**config.mk**
```make
export PLATFORM = asap7
export DESIGN_NAME = ingress_queue
export DESIGN_NICKNAME = d
export VERILOG_FILES = /design/src/rtl/switch_pkg.sv /design/src/rtl/queue_ram.sv /design/src/rtl/ingress_queue.sv
export SDC_FILE = /design/constraint.sdc
export NUM_CORES = 1
export LEC_CHECK = 0
export ABC_AREA = 1
export BUFFER_PORTS_ARGS = -buffer_cell BUFx2_ASAP7_75t_R
export CAP_MARGIN = 0
export CORE_MARGIN = 1
export CORE_UTILIZATION = 60
export CORNER = TC
export CTS_CLUSTER_DIAMETER = 40
export DETAILED_ROUTE_END_ITERATION = 8
export PLACE_DENSITY_LB_ADDON = 0.25
export SLEW_MARGIN = 10
export SYNTH_ARGS = -nofsm -noshare
export SYNTH_HDL_FRONTEND = slang
export SYNTH_SLANG_ARGS = --single-unit
```
**constraint.sdc**
```tcl
# times in ps, capacitances in fF
create_clock -name clk -period 580 [get_ports clk]
set_input_delay 58 -clock clk [delete_from_list [all_inputs] [get_ports clk]]
set_output_delay 58 -clock clk [all_outputs]
set_load 5 [all_outputs]
```
**src/rtl/switch_pkg.sv**
```systemverilog
// Shared switch definitions: word width and destination port codes.
// Used by the ingress queue and the downstream scheduler.
// No logic; types and constants only.
package switch_pkg;

    // Width of one packet word across the switch datapath
    localparam int WORD_W = 32;

    // Destination port code carried in bits [1:0] of every packet word
    typedef enum logic [1:0] {
        IDLE  = 2'b00,
        PORT1 = 2'b01,
        PORT2 = 2'b10,
        PORT3 = 2'b11
    } port_e;

endpackage

```
**src/rtl/queue_ram.sv**
```systemverilog
// Storage array for the ingress queue: DEPTH x WIDTH, one write port.
// Latency: write lands on the clock edge, read is combinational.
// No backpressure; the caller guards writes.
module queue_ram
    import switch_pkg::*;
#(
    parameter  int WIDTH = WORD_W,
    parameter  int DEPTH = 4,
    localparam int AW    = $clog2(DEPTH)
) (
    input  logic             clk,
    input  logic             wr_en,
    input  logic [AW-1:0]    wr_addr,
    input  logic [WIDTH-1:0] wr_dat,
    input  logic [AW-1:0]    rd_addr,
    output logic [WIDTH-1:0] rd_dat
);

    // Contents are never reset; the queue masks empty slots at its output
    logic [WIDTH-1:0] mem_q [DEPTH];

    // Single write port
    always_ff @(posedge clk) begin
        if (wr_en) begin
            mem_q[wr_addr] <= wr_dat;
        end
    end

    assign rd_dat = mem_q[rd_addr];

endmodule

```
**src/rtl/ingress_queue.sv**
```systemverilog
// Show-ahead ingress queue in front of the scheduler; zero words are dropped and counted.
// Latency: a word written into an empty queue appears on data one cycle later.
// Backpressure: in_ready = !full, and a same-cycle pop does not free a slot.
module ingress_queue
    import switch_pkg::*;
#(
    parameter int WIDTH = WORD_W,
    parameter int DEPTH = 4
) (
    input  logic             clk,
    input  logic             reset,
    input  logic [WIDTH-1:0] in_data,
    input  logic             in_valid,
    output logic             in_ready,
    output logic [WIDTH-1:0] data,
    output logic [1:0]       usedw,
    input  logic             rdreq,
    output logic             full,
    output logic [7:0]       drop_cnt,
    output logic             underflow
);

    localparam int AW = $clog2(DEPTH);
    localparam int CW = AW + 1;

    logic [AW-1:0]    wr_ptr_q, wr_ptr_d;
    logic [AW-1:0]    rd_ptr_q, rd_ptr_d;
    logic [CW-1:0]    count_q,  count_d;
    logic [WIDTH-1:0] data_q,   data_d;
    logic [1:0]       usedw_q,  usedw_d;
    logic             full_q,   full_d;
    logic [7:0]       drop_q,   drop_d;
    logic             unf_q,    unf_d;

    logic             wr_en;
    logic             rd_en;
    logic             drop_en;
    logic [WIDTH-1:0] ram_rd_dat;

    // Read address is the next head so the registered data output is ready one cycle after the update
    queue_ram #(
        .WIDTH (WIDTH),
        .DEPTH (DEPTH)
    ) u_ram (
        .clk     (clk),
        .wr_en   (wr_en),
        .wr_addr (wr_ptr_q),
        .wr_dat  (in_data),
        .rd_addr (rd_ptr_d),
        .rd_dat  (ram_rd_dat)
    );

    // Ready comes straight from the registered full flag: no pop-to-write bypass
    assign in_ready = !full_q;

    // Next-state: handshakes, pointers, occupancy and the registered output values
    always_comb begin
        wr_en    = in_valid && in_ready && (in_data != '0);
        drop_en  = in_valid && in_ready && (in_data == '0);
        rd_en    = rdreq && (count_q != '0);

        count_d  = count_q;
        case ({wr_en, rd_en})
            2'b10:   count_d = count_q + CW'(1);
            2'b01:   count_d = count_q - CW'(1);
            default: count_d = count_q;
        endcase

        wr_ptr_d = wr_en ? wr_ptr_q + AW'(1) : wr_ptr_q;
        rd_ptr_d = rd_en ? rd_ptr_q + AW'(1) : rd_ptr_q;

        drop_d   = (drop_en && (drop_q != 8'hFF)) ? drop_q + 8'd1 : drop_q;
        unf_d    = rdreq && (count_q == '0);
        full_d   = (count_d == CW'(DEPTH));
        usedw_d  = (count_d > CW'(3)) ? 2'd3 : count_d[1:0];

        // The next head is the word being written only when the queue drains to that slot this cycle
        if (count_d == '0) begin
            data_d = '0;
        end else if (wr_en && (rd_ptr_d == wr_ptr_q)) begin
            data_d = in_data;
        end else begin
            data_d = ram_rd_dat;
        end
    end

    // State and registered outputs, all cleared asynchronously
    always_ff @(posedge clk or posedge reset) begin
        if (reset) begin
            wr_ptr_q <= '0;
            rd_ptr_q <= '0;
            count_q  <= '0;
            data_q   <= '0;
            usedw_q  <= '0;
            full_q   <= 1'b0;
            drop_q   <= '0;
            unf_q    <= 1'b0;
        end else begin
            wr_ptr_q <= wr_ptr_d;
            rd_ptr_q <= rd_ptr_d;
            count_q  <= count_d;
            data_q   <= data_d;
            usedw_q  <= usedw_d;
            full_q   <= full_d;
            drop_q   <= drop_d;
            unf_q    <= unf_d;
        end
    end

    assign data      = data_q;
    assign usedw     = usedw_q;
    assign full      = full_q;
    assign drop_cnt  = drop_q;
    assign underflow = unf_q;

endmodule

```
=== Yosys cells after proc, flatten, opt, wreduce, memory -nomap -nowiden ===
Memory sizes are Yosys's and may differ from the RTL's.
Cells that the tools add are included.

* Register bits after elaboration: 51
* Bits in writable memories: 128
* Input port bits: 36
* Output and inout port bits: 45
* Logic and storage cells: 40
* Memories kept: 1

* $add $sub $neg: 5
* Magnitude comparators: 1
* Eq/ne operators: 5
* Muxes and demuxes: 7
* Reductions and logical operators: 13

{| class="wikitable"
|+ Memories
! name !! depth !! width !! read ports !! clocked after Yosys merged registers in !! write ports !! RTL line !! source
|-
| u_ram.mem_q || 4 || 32 || 1 || 0 || 1 || queue_ram.sv:20 || <nowiki>logic [WIDTH-1:0] mem_q [DEPTH];</nowiki>
|}

{| class="wikitable"
|+ Operator list
! cell !! count
|-
| $mux W32 || 2
|-
| $logic_not A32 Y1 || 1
|-
| $reduce_bool A32 Y1 || 1
|-
| $add A8 B1 Y8 const B || 1
|-
| $ne A8 B8 Y1 const B || 1
|-
| $logic_and A1 B1 Y1 || 7
|-
| $logic_not A3 Y1 || 2
|-
| $pmux W3 S2 || 1
|-
| $add A2 B1 Y2 const B || 2
|-
| $mux W2 || 2
|-
| $add A3 B1 Y3 const B || 1
|-
| $eq A3 B3 Y1 const B || 1
|-
| $gt A3 B2 Y1 const B || 1
|-
| $reduce_bool A3 Y1 || 1
|-
| $sub A3 B1 Y3 const B || 1
|-
| $eq A2 B1 Y1 const B || 1
|-
| $eq A2 B2 Y1 || 1
|-
| $eq A2 B2 Y1 const B || 1
|-
| $mux W1 || 2
|-
| $logic_not A1 Y1 || 1
|}

=== Longest topological paths before layout ===
Gate-level depths: netlist of run 1.

* Depth after elaboration: 7
* Depth in mapped cells: 12
* Depth with buffers taken out: 12

=== Hierarchy ===
A second synthesis of run 1 with hierarchy kept.

* Cells, all modules: 1290
* Area, all modules: 161.182 um2

{| class="wikitable"
|+ By module, submodules not included
! module !! times used !! cells each !! area each (um2) !! seq. area each (um2)
|-
| queue_ram || 1 || 911 || 111.275 || 37.325
|-
| ingress_queue || 1 || 379 || 49.907 || 19.333
|}

=== Worst setup path before layout of run 1 ===
No wires, ideal clock.

* Path type: register -> register
* Start point: reg count_q[0]
* End point: reg data_q[26], in the netlist data[26]
* Setup time: 28.1 ps
* Arrival: 344.7 ps
* Data required time: 551.9 ps
* Slack: 207.2 ps
* Stages on the path, launching flop included: 12
* Path buffers: 1
* Period minus slack after synthesis: 372.8 ps
* Cells stage by stage: DFFASRHQNx1 > NAND2x1 > OAI21x1 > NOR2x2 > NOR2x2 > XOR2x1 > NAND2x2 > NOR2x2 > BUFx3 > NOR2x1 > NOR2x1 > AOI21x1

* Longest elaborated chain between the ends: 7
* Elaborated cells on any way between the ends: 14
* Classes of those cells: add/sub (2); eq/ne (3); mux (4); reduce/logical (4); memory (1)

{| class="wikitable"
|+ RTL lines
! item !! RTL line !! source
|-
| from (decl) || ingress_queue.sv:28 || <nowiki>logic [CW-1:0] count_q, count_d;</nowiki>
|-
| from (signal assigned) || ingress_queue.sv:101 || <nowiki>count_q <= count_d;</nowiki>
|-
| parallel branches: the longest is 6 deep, another holds $sub A3 B1 Y3 || n/a ||
|-
| $mux W32 * || ingress_queue.sv:78 || <nowiki>if (count_d == '0) begin</nowiki>
|-
| via data_d[26] || ingress_queue.sv:29 || <nowiki>logic [WIDTH-1:0] data_q, data_d;</nowiki>
|-
| to (signal assigned) || ingress_queue.sv:102 || <nowiki>data_q <= data_d;</nowiki>
|-
| to (decl) || ingress_queue.sv:29 ||
|}

Mark *: on every way through the listed nets, which the timed path passes.
A chain may end at the register's enable or synchronous reset.

=== Final worst setup path of run 1 ===
* Start point: reg count_q[1]
* End point: reg data_q[8], in the netlist data[8]

The elaborated chain is that of the path after synthesis.

==> metrics.txt, run 1 <==
Max Clk Rate=2236 MHz; drt pass-1 iters=4; ratio of final minimum period to clock period=0.7711; CTS root buffer=BUFx4; Post-Place Cells=1301; setup violators final=0; M2 WL=986 um; setup TNS=0 ps; DR WL/cell=1.856 um; mapped cell area=137.6 sq um; crit path DAT=510 ps; crit-path cells=NAND2x1 -> OAI21x1 -> NOR2x1 -> INVx1 -> NAND2x1 -> BUFx3 -> OA21x2 -> AOI21x1 -> NOR2x1 -> NOR2x1 -> AOI21x1; Synth cell types=21; die width=17.14 um; peak supply drop=9575 uV; Ys Warns=1; htree depth=4; setup bufs post-CTS=0; P per Cell Area=15700 nW/um^2; Syn Area/Cell=0.1239 sq um; first-pass GRT wire length=4070 um; CTS resizes=0; status=complete, no violations; largest net degree at the start of global routing=98; Leak=110.4 nW; core region area=223.7 sq um; Finished Layout Cells=1357; hold_buf cts=10; CP Launch Type=flip-flop; # rows=55; initial DRC count=104; Die Y=17.14 um; via count=8965; layout cell share with drive strength beyond 1=0.1909; Worst-path clk slew=17 ps; Die ar.=293.8 sq um; WP data required=643 ps; flop-to-flop setup slack=133 ps; Rel. slew slack=0.2338; Max-cap violations=0; antenna-violating nets left=0; DRC=0; sequential fraction of the synthesis area=0.4119; CP endpoint kind=flip-flop; DR WL M3=1245 um; Hold Fails Final Rpt=0; Worst Skew=5.846 ps; FILL cells=1243; Ports=81; worst hold path class=in2reg; port buffer count=80; gr usage total=0.1062; Yosys top cell by area=DFFHQNx1; vias in the first global route=8351; Vias/cell=6.606; RSZ-0062 raised after global routing=no; CP max FO=65; Slew Viols, Final=0; slowest cell on the critical path=BUFx3; diode count=0; synthesized flop and latch total=179; CTS tree=done; Area contributors post-synth=DFFHQNx1, DFFASRHQNx1, NOR2x1; top cell type's share of synthesized area=0.2713; CTS Buffer Depth=2; Overflow after GRT=0; Slew @ Worst Pin=245.2 ps; clk sink count=179; most frequent CP cell=NOR2x1; starting density of the core=0.6149; area added between synthesis and finish=11.10%; Final GP Congestion=0.5399; Final Critical Period=447.2 ps; Post-Syn Instances=1110; Net count, final=1270; clock latency on the worst-skew pair=86 ps; routed wire length=2519 um; critical path's largest stage delay=105 ps; critical path class=reg2reg; length of routed M4 wiring=236 um; hpwl dp=1521 um; total CTS buffers=17
logic make-up (layout without fill, tap and decap cells):
kind of cell	count (synthesis)	in the layout	share of synthesized area
and+or+nand+nor	362	362	0.2518
AOI/OAI and AO/OA	300	300	0.2267
buffers and inverters	257	344	0.09634
DFF	179	179	0.4119
xor gates and xnor gates	11	11	0.01293
other	1	51	0.0003180
stage by stage:
step | hold slack [ps] | power [mW] | setup slack, ps | utilization | area [sq um]
2_1_floorplan | 56.11 | 1.942 | 207.2 | - | 139.7
6_report | 3.164 | 2.400 | 132.8 | 0.6831 | 152.8
3_5_place_dp | 60.31 | 2.087 | 140.9 | 0.6504 | 145.5
5_1_grt | 0.05663 | 2.488 | 119.2 | 0.6831 | 152.8
3_3_place_gp | 58.21 | 2.073 | 141.2 | 0.6504 | 145.5
4_1_cts | 0.05958 | 2.404 | 141.8 | 0.6785 | 151.8
per-layer routing:
metal / global-route usage / up-vias / part of all wire
M2: 0.2522 / 4821 / 0.39
M1: - / 3621 / -
M5: 0.02171 / 0 / 0.020
M3: 0.2176 / 462 / 0.49
M7: 0 / - / 0
M6: 0 / 0 / 0
M4: 0.02571 / 61 / 0.094
worst paths after layout:
check	from	to	depth (start not counted)
max	count_q[1]$_DFF_PP0_	data[8]$_DFF_PP0_	11
min	in_data[25]	u_ram.mem_q[0][25]$_DFFE_PP_	2
max reg2reg	count_q[1]$_DFF_PP0_	data[8]$_DFF_PP0_	11
min reg2reg	drop_cnt[6]$_DFFE_PP0P_	drop_cnt[6]$_DFFE_PP0P_	1
max in group asynchronous	reset	data[12]$_DFF_PP0_	2
min in group asynchronous	reset	data[28]$_DFF_PP0_	2
sequential cells by signal, indices dropped and copies added, names as in the netlist:
register	flops
u_ram.mem_q	128
data	32
drop_cnt	8
count_q	3
rd_ptr_q	2
usedw	2
wr_ptr_q	2
full	1
underflow	1
layout make-up:
type                       count  area [sq um]  area share
tie                           51         2.231     0.01460
tap                          110         3.208     0.02099
multi-input combinational    673         67.61      0.4424
timing repair buffer         120         9.156     0.05991
clock buffer                  23         4.768     0.03120
inverter                     192         8.413     0.05505
sequential                   179         56.66      0.3707
clock inverter                 9        0.7873    0.005152
synthesized netlist by cell type, drive strengths merged:
cell type	n
NAND3	2
DFFHQN	128
BUF	65
XNOR2	2
AND2	4
DFFASRHQN	51
NOR2	197
INV	192
AOI21	103
OAI21	34
OA21	65
NOR3	34
TIEHI	1
AO21	98
AND3	6
XOR2	9
NAND2	119
cell usage in the layout, fill, tap and decap left out, drive strengths merged:
cell,instances
XNOR2,2
NAND3,2
AND3,6
NOR3,34
DFFHQN,128
AO21,98
BUF,143
DFFASRHQN,51
TIEHI,51
NAND2,119
INV,201
AOI21,103
XOR2,9
OA21,65
NOR2,197
OAI21,34
AND2,4
worst max-delay path: cells and delay by family (launching register included):
family	cells	cell delay (ps)
flip-flops	1	80
buffers and inverters	2	116
AND/OR/NAND/NOR	5	97
AO/OA/AOI/OAI	4	109
power breakdown:
group | switching, mW | total, mW | internal, mW
Clock | 0.141 | 0.319 | 0.178
Combinational | 0.816 | 1.31 | 0.493
Sequential | 0.103 | 0.771 | 0.668
Total | 1.06 | 2.40 | 1.34
(Power assumes the default switching activity.)
==> run 2, diff against run 1 <==
--- a/config.mk
+++ b/config.mk
@@ -5,7 +5,7 @@
 export SDC_FILE = /design/constraint.sdc
 export NUM_CORES = 1
 export LEC_CHECK = 0
-export ABC_AREA = 1
+export ABC_AREA = 0
 export BUFFER_PORTS_ARGS = -buffer_cell BUFx2_ASAP7_75t_R
 export CAP_MARGIN = 0
 export CORE_MARGIN = 1
==> constraint.sdc (replaced) <==
# times in ps, capacitances in fF
create_clock -name clk -period 423 [get_ports clk]
set_input_delay 42.3 -clock clk [delete_from_list [all_inputs] [get_ports clk]]
set_output_delay 42.3 -clock clk [all_outputs]
set_load 5 [all_outputs]
==> metrics.txt, run 2 <==
Leak=105.6 nW; synthesized flop and latch total=179; CTS Buffer Depth=2; CP endpoint kind=flip-flop; crit-path cells=AND3x1 -> OA31x2 -> OR2x2 -> INVx2 -> XNOR2x1 -> OR3x2 -> OA211x2 -> AOI211x1; setup violators final=0; clock latency on the worst-skew pair=89 ps; port buffer count=80; Largest Register=u_ram.mem_q; final hold slack=3.480 ps; family with the most delay on the worst path=simple AND/OR/NAND/NOR gates; most frequent cells in the layout=AO21x1, BUFx2, DFFHQNx1; critical path class=reg2reg; M2 WL=840 um; htree depth=4; worst hold path class=in2reg; gr usage total=0.1050; critical path's largest stage delay=89 ps; mapped cell area=121.1 sq um; initial DRC count=155; status=complete, no violations; Register Area=56.66 sq um; CP max FO=32; max reg flops=128; Max-cap violations=0; hpwl dp=1317 um; DR WL/cell=1.934 um; asr flop ratio synth=0.2849; Final GP Congestion=0.5359; Slew Viols, Final=0; Ys Warns=1; Syn Area/Cell=0.1361 sq um; ratio of final minimum period to clock period=0.9548; Rel. slew slack=0.2195; Net count, final=1078; starting density of the core=0.6099; routed wire length=2242 um; Die Y=16.21 um; drt pass-1 iters=4; DR WL M3=1127 um; Worst-path clk slew=19 ps; clk sink count=179; Hold Fails Final Rpt=0; flop-to-flop setup slack=19 ps; buffer and inverter count on the worst path=1; FILL cells=1002; setup TNS=0 ps; Max Clk Rate=2476 MHz; via count=8005; area added between synthesis and finish=14.58%; die width=16.21 um; first-pass GRT wire length=3581 um; antenna-violating nets left=0; CTS root buffer=BUFx4; hold_buf cts=34; slowest cell on the critical path=DFFASRHQNx1; setup bufs post-CTS=0; top cell type's share of synthesized area=0.3081; vias in the first global route=7434; P per Cell Area=22450 nW/um^2; Synth cell types=37; length of routed M4 wiring=231 um; Final Critical Period=403.9 ps; Ports=81; sequential fraction of the synthesis area=0.4677; largest net degree at the start of global routing=66; Area contributors post-synth=DFFHQNx1, DFFASRHQNx1, AO21x1; most common cell in the synthesized netlist=AO21x1; WP data required=485 ps; most common cell after layout, fill and taps aside=AO21x1; area of the multi-input gates=54.91 sq um; peak supply drop=7988 uV; DRC=0; Overflow after GRT=0; Vias/cell=6.907; core region area=198.6 sq um; crit path DAT=466 ps; layout cell share with drive strength beyond 1=0.3488; CP Launch Type=flip-flop; total CTS buffers=17; Synth top cells by count=AO21x1, DFFHQNx1, AND2x2; diode count=0; dominant synthesized flop cell=DFFHQNx1; Yosys top cell by area=DFFHQNx1; # rows=52; CTS resizes=0; CTS tree=done; RSZ-0062 raised after global routing=no; Die ar.=262.7 sq um; Post-Syn Instances=890; Worst Skew=7.204 ps; Slew @ Worst Pin=249.8 ps
## run 2: changes by cell type in the layout (fill, tap and decap cells not counted), moves of 35 or more
cell / change
NOR2x1: -92
INVx1: -104
OR3x1: +38
NAND2x1: -82
AO21x1: +35
AOI21x1: -99
AND2x2: +98
## run 2: cell families (layout without fill, tap and decap cells)
| group | after synthesis | count (layout) | share of synthesized area |
|---|---|---|---|
| buf+inv | 153 | 268 | 0.07871 |
| other cells | 1 | 51 | 0.0003611 |
| xor+xnor | 12 | 12 | 0.01613 |
| compound gates | 242 | 242 | 0.2135 |
| flops | 179 | 179 | 0.4677 |
| simple gates | 303 | 303 | 0.2236 |
## run 2: layout make-up
class	instances	share of cell area
inverter	90	0.02889
clock inverter	8	0.007563
tie	51	0.01607
clock buffer	24	0.03971
timing repair buffer	146	0.08214
tap	104	0.02185
sequential	179	0.4082
multi-input combinational	557	0.3956
## run 2: per-stage QoR
stage / util / power (mW) / setup slack (ps) / area [sq um] / std cells
2_1_floorplan: - / 2.483 / 80.63 / 123.3 / 940
3_3_place_gp: 0.6474 / 2.613 / 26.57 / 128.6 / 1077
3_5_place_dp: 0.6474 / 2.633 / 21.67 / 128.6 / 1077
4_1_cts: 0.6929 / 3.119 / 20.55 / 137.6 / 1143
5_1_grt: 0.6988 / 3.220 / 8.958 / 138.8 / 1159
6_report: 0.6988 / 3.117 / 19.12 / 138.8 / 1159
## run 2: tightest hold or removal path: cells and delay by family
| family | cells | cell delay, ps |
|---|---|---|
| compound gates | 1 | 23 |
| buf+inv | 2 | 38 |
## run 2: metal layers
| layer | share of wire | global-route usage |
|---|---|---|
| M6 | 0 | 0 |
| M7 | 0 | 0 |
| M5 | 0.019 | 0.02498 |
| M2 | 0.37 | 0.2454 |
| M4 | 0.10 | 0.02600 |
| M3 | 0.50 | 0.2161 |
## run 2: worst paths after layout
kind / from / end / cells past startpoint
max reg2reg: count_q[1]$_DFF_PP0_ / data[6]$_DFF_PP0_ / 8
min: in_data[28] / u_ram.mem_q[2][28]$_DFFE_PP_ / 3
max in group asynchronous: reset / data[9]$_DFF_PP0_ / 2
min reg2reg: drop_cnt[7]$_DFFE_PP0P_ / drop_cnt[6]$_DFFE_PP0P_ / 1
max: count_q[1]$_DFF_PP0_ / data[6]$_DFF_PP0_ / 8
min in group asynchronous: reset / drop_cnt[2]$_DFFE_PP0P_ / 2
## run 2: power by group
part           switching [mW]  internal, mW
Clock                   0.201         0.288
Combinational           0.743         0.793
Sequential              0.153         0.938
Total                    1.10          2.02
==> run 3, diff against run 2 <==
--- a/config.mk
+++ b/config.mk
@@ -8,6 +8,7 @@
 export ABC_AREA = 0
 export BUFFER_PORTS_ARGS = -buffer_cell BUFx2_ASAP7_75t_R
 export CAP_MARGIN = 0
+export CORE_ASPECT_RATIO = 0.75
 export CORE_MARGIN = 1
 export CORE_UTILIZATION = 60
 export CORNER = TC
==> metrics.txt, run 3 (same netlist as run 2, synthesis figures left out) <==
core region area=198.8 sq um; drt pass-1 iters=4; crit-path cells=AND3x1 -> OA31x2 -> OR2x2 -> INVx2 -> XNOR2x1 -> OR3x4 -> OA211x2 -> AOI211x1; total CTS buffers=17; hpwl dp=1338 um; first-pass GRT wire length=3685 um; P per Cell Area=22810 nW/um^2; max reg flops=128; htree depth=4; initial DRC count=189; port buffer count=80; most common cell after layout, fill and taps aside=AO21x1; clk sink count=179; Hold Crit Endpoint=u_ram.mem_q[0][12]$_DFFE_PP_; flop-to-flop setup slack=18 ps; starting density of the core=0.6094; family with the most delay on the worst path=simple AND/OR/NAND/NOR gates; DRC=0; DP Worst Slack=12.82 ps; Total Power=3.139 mW; most frequent cells in the layout=AO21x1, DFFHQNx1, BUFx2; Worst Hold Depth=3; final core occ=0.6922; setup TNS=0 ps; Max Clk Rate=2472 MHz; die width=18.41 um; slowest cell on the critical path=DFFASRHQNx1; setup violators final=0; worst hold path class=in2reg; largest net degree at the start of global routing=65; Worst Skew=6.190 ps; Die ar.=263.3 sq um; FILL cells=1001; Net count, final=1065; # rows=45; DP Area=128.1 sq um; Leak=105.3 nW; CP max FO=32; Hold Crit Start=in_data[12]; Finished Layout Cells=1132; Max-cap violations=0; Die Y=14.31 um; setup bufs post-CTS=0; RR Startpoint=count_q[2]$_DFF_PP0_; critical path's largest stage delay=76 ps; WP data required=484 ps; Hold Fails Final Rpt=0; Slew @ Worst Pin=252.1 ps; via count=7934; diode count=0; clock latency on the worst-skew pair=86 ps; Worst-path clk slew=19 ps; CP endpoint kind=flip-flop; CTS root buffer=BUFx4; Final GP Congestion=0.5259; Post-Place Cells=1063; capturing point of the worst reg2reg path=data[2]$_DFF_PP0_; vias in the first global route=7502; Reg2Reg Depth=8; Register Area=56.66 sq um; final worst slack=18.40 ps; Design Area, Final=137.6 sq um; CTS tree=done; antenna-violating nets left=0; Ports=81; Overflow after GRT=0; area added between synthesis and finish=13.59%; routed wire length=2260 um; buffer and inverter count on the worst path=1; peak supply drop=11570 uV; Rel. slew slack=0.2123; DR WL/cell=1.996 um; Slew Viols, Final=0; crit path DAT=466 ps; CP Launch Type=flip-flop; CTS Buffer Depth=2; ratio of final minimum period to clock period=0.9565; final hold slack=3.671 ps; status=complete, no violations; Largest Register=u_ram.mem_q; RSZ-0062 raised after global routing=no; Final Critical Period=404.6 ps; Vias/cell=7.009; gr usage total=0.1065; area of the multi-input gates=54.94 sq um; critical path class=reg2reg; layout cell share with drive strength beyond 1=0.3407
[run 3: where the power goes]
part | total [mW] | internal [mW] | switching (mW) | leakage [nW]
clock network | 0.515 | 0.313 | 0.201 | 10.2
logic | 1.53 | 0.793 | 0.742 | 56.9
registers | 1.09 | 0.938 | 0.152 | 38.2
[run 3: tightest hold or removal path: stages]
cell and delay [ps]:
BUFx2 15, BUFx2 22, AO21x1 22
[run 3: how the worst max path moves through the flow]
| stage | startpoint | endpoint | slack, ps | cells after the start |
|---|---|---|---|---|
| 6_report | count_q[2]$_DFF_PP0_ | data[2]$_DFF_PP0_ | 18 | 8 |
| 5_1_grt | count_q[2]$_DFF_PP0_ | data[2]$_DFF_PP0_ | 10 | 8 |
| 4_1_cts | count_q[2]$_DFF_PP0_ | data[2]$_DFF_PP0_ | 11 | 8 |
| 3_5_place_dp | count_q[2]$_DFF_PP0_ | data[2]$_DFF_PP0_ | 13 | 8 |
| 3_3_place_gp | count_q[2]$_DFF_PP0_ | data[1]$_DFF_PP0_ | 18 | 8 |
| 2_1_floorplan | count_q[2]$_DFF_PP0_ | data[21]$_DFF_PP0_ | 81 | 11 |
[run 3: cell type report]
type                            instances  area share
Tap cell                               90     0.01907
Timing Repair Buffer                  133     0.07555
Clock inverter                          8    0.005722
Sequential cell                       179      0.4117
Clock buffer                           24     0.04334
Inverter                               90     0.02914
Multi-Input combinational cell        557      0.3992
Tie cell                               51     0.01621
[run 3: layer usage]
layer	wire length, um	vias up	track usage
M6	0	0	0
M4	231	62	0.02933
M2	902	4294	0.2613
M3	1073	436	0.2065
M5	53	0	0.02411
M1	-	3142	-
M7	0	-	0
[run 3: repair_timing]
action,4_1_cts,5_1_grt
hold endpoints to repair,160,9
gates resized for setup,0,1
setup endpoints to repair,0,9
hold buffers,33,4
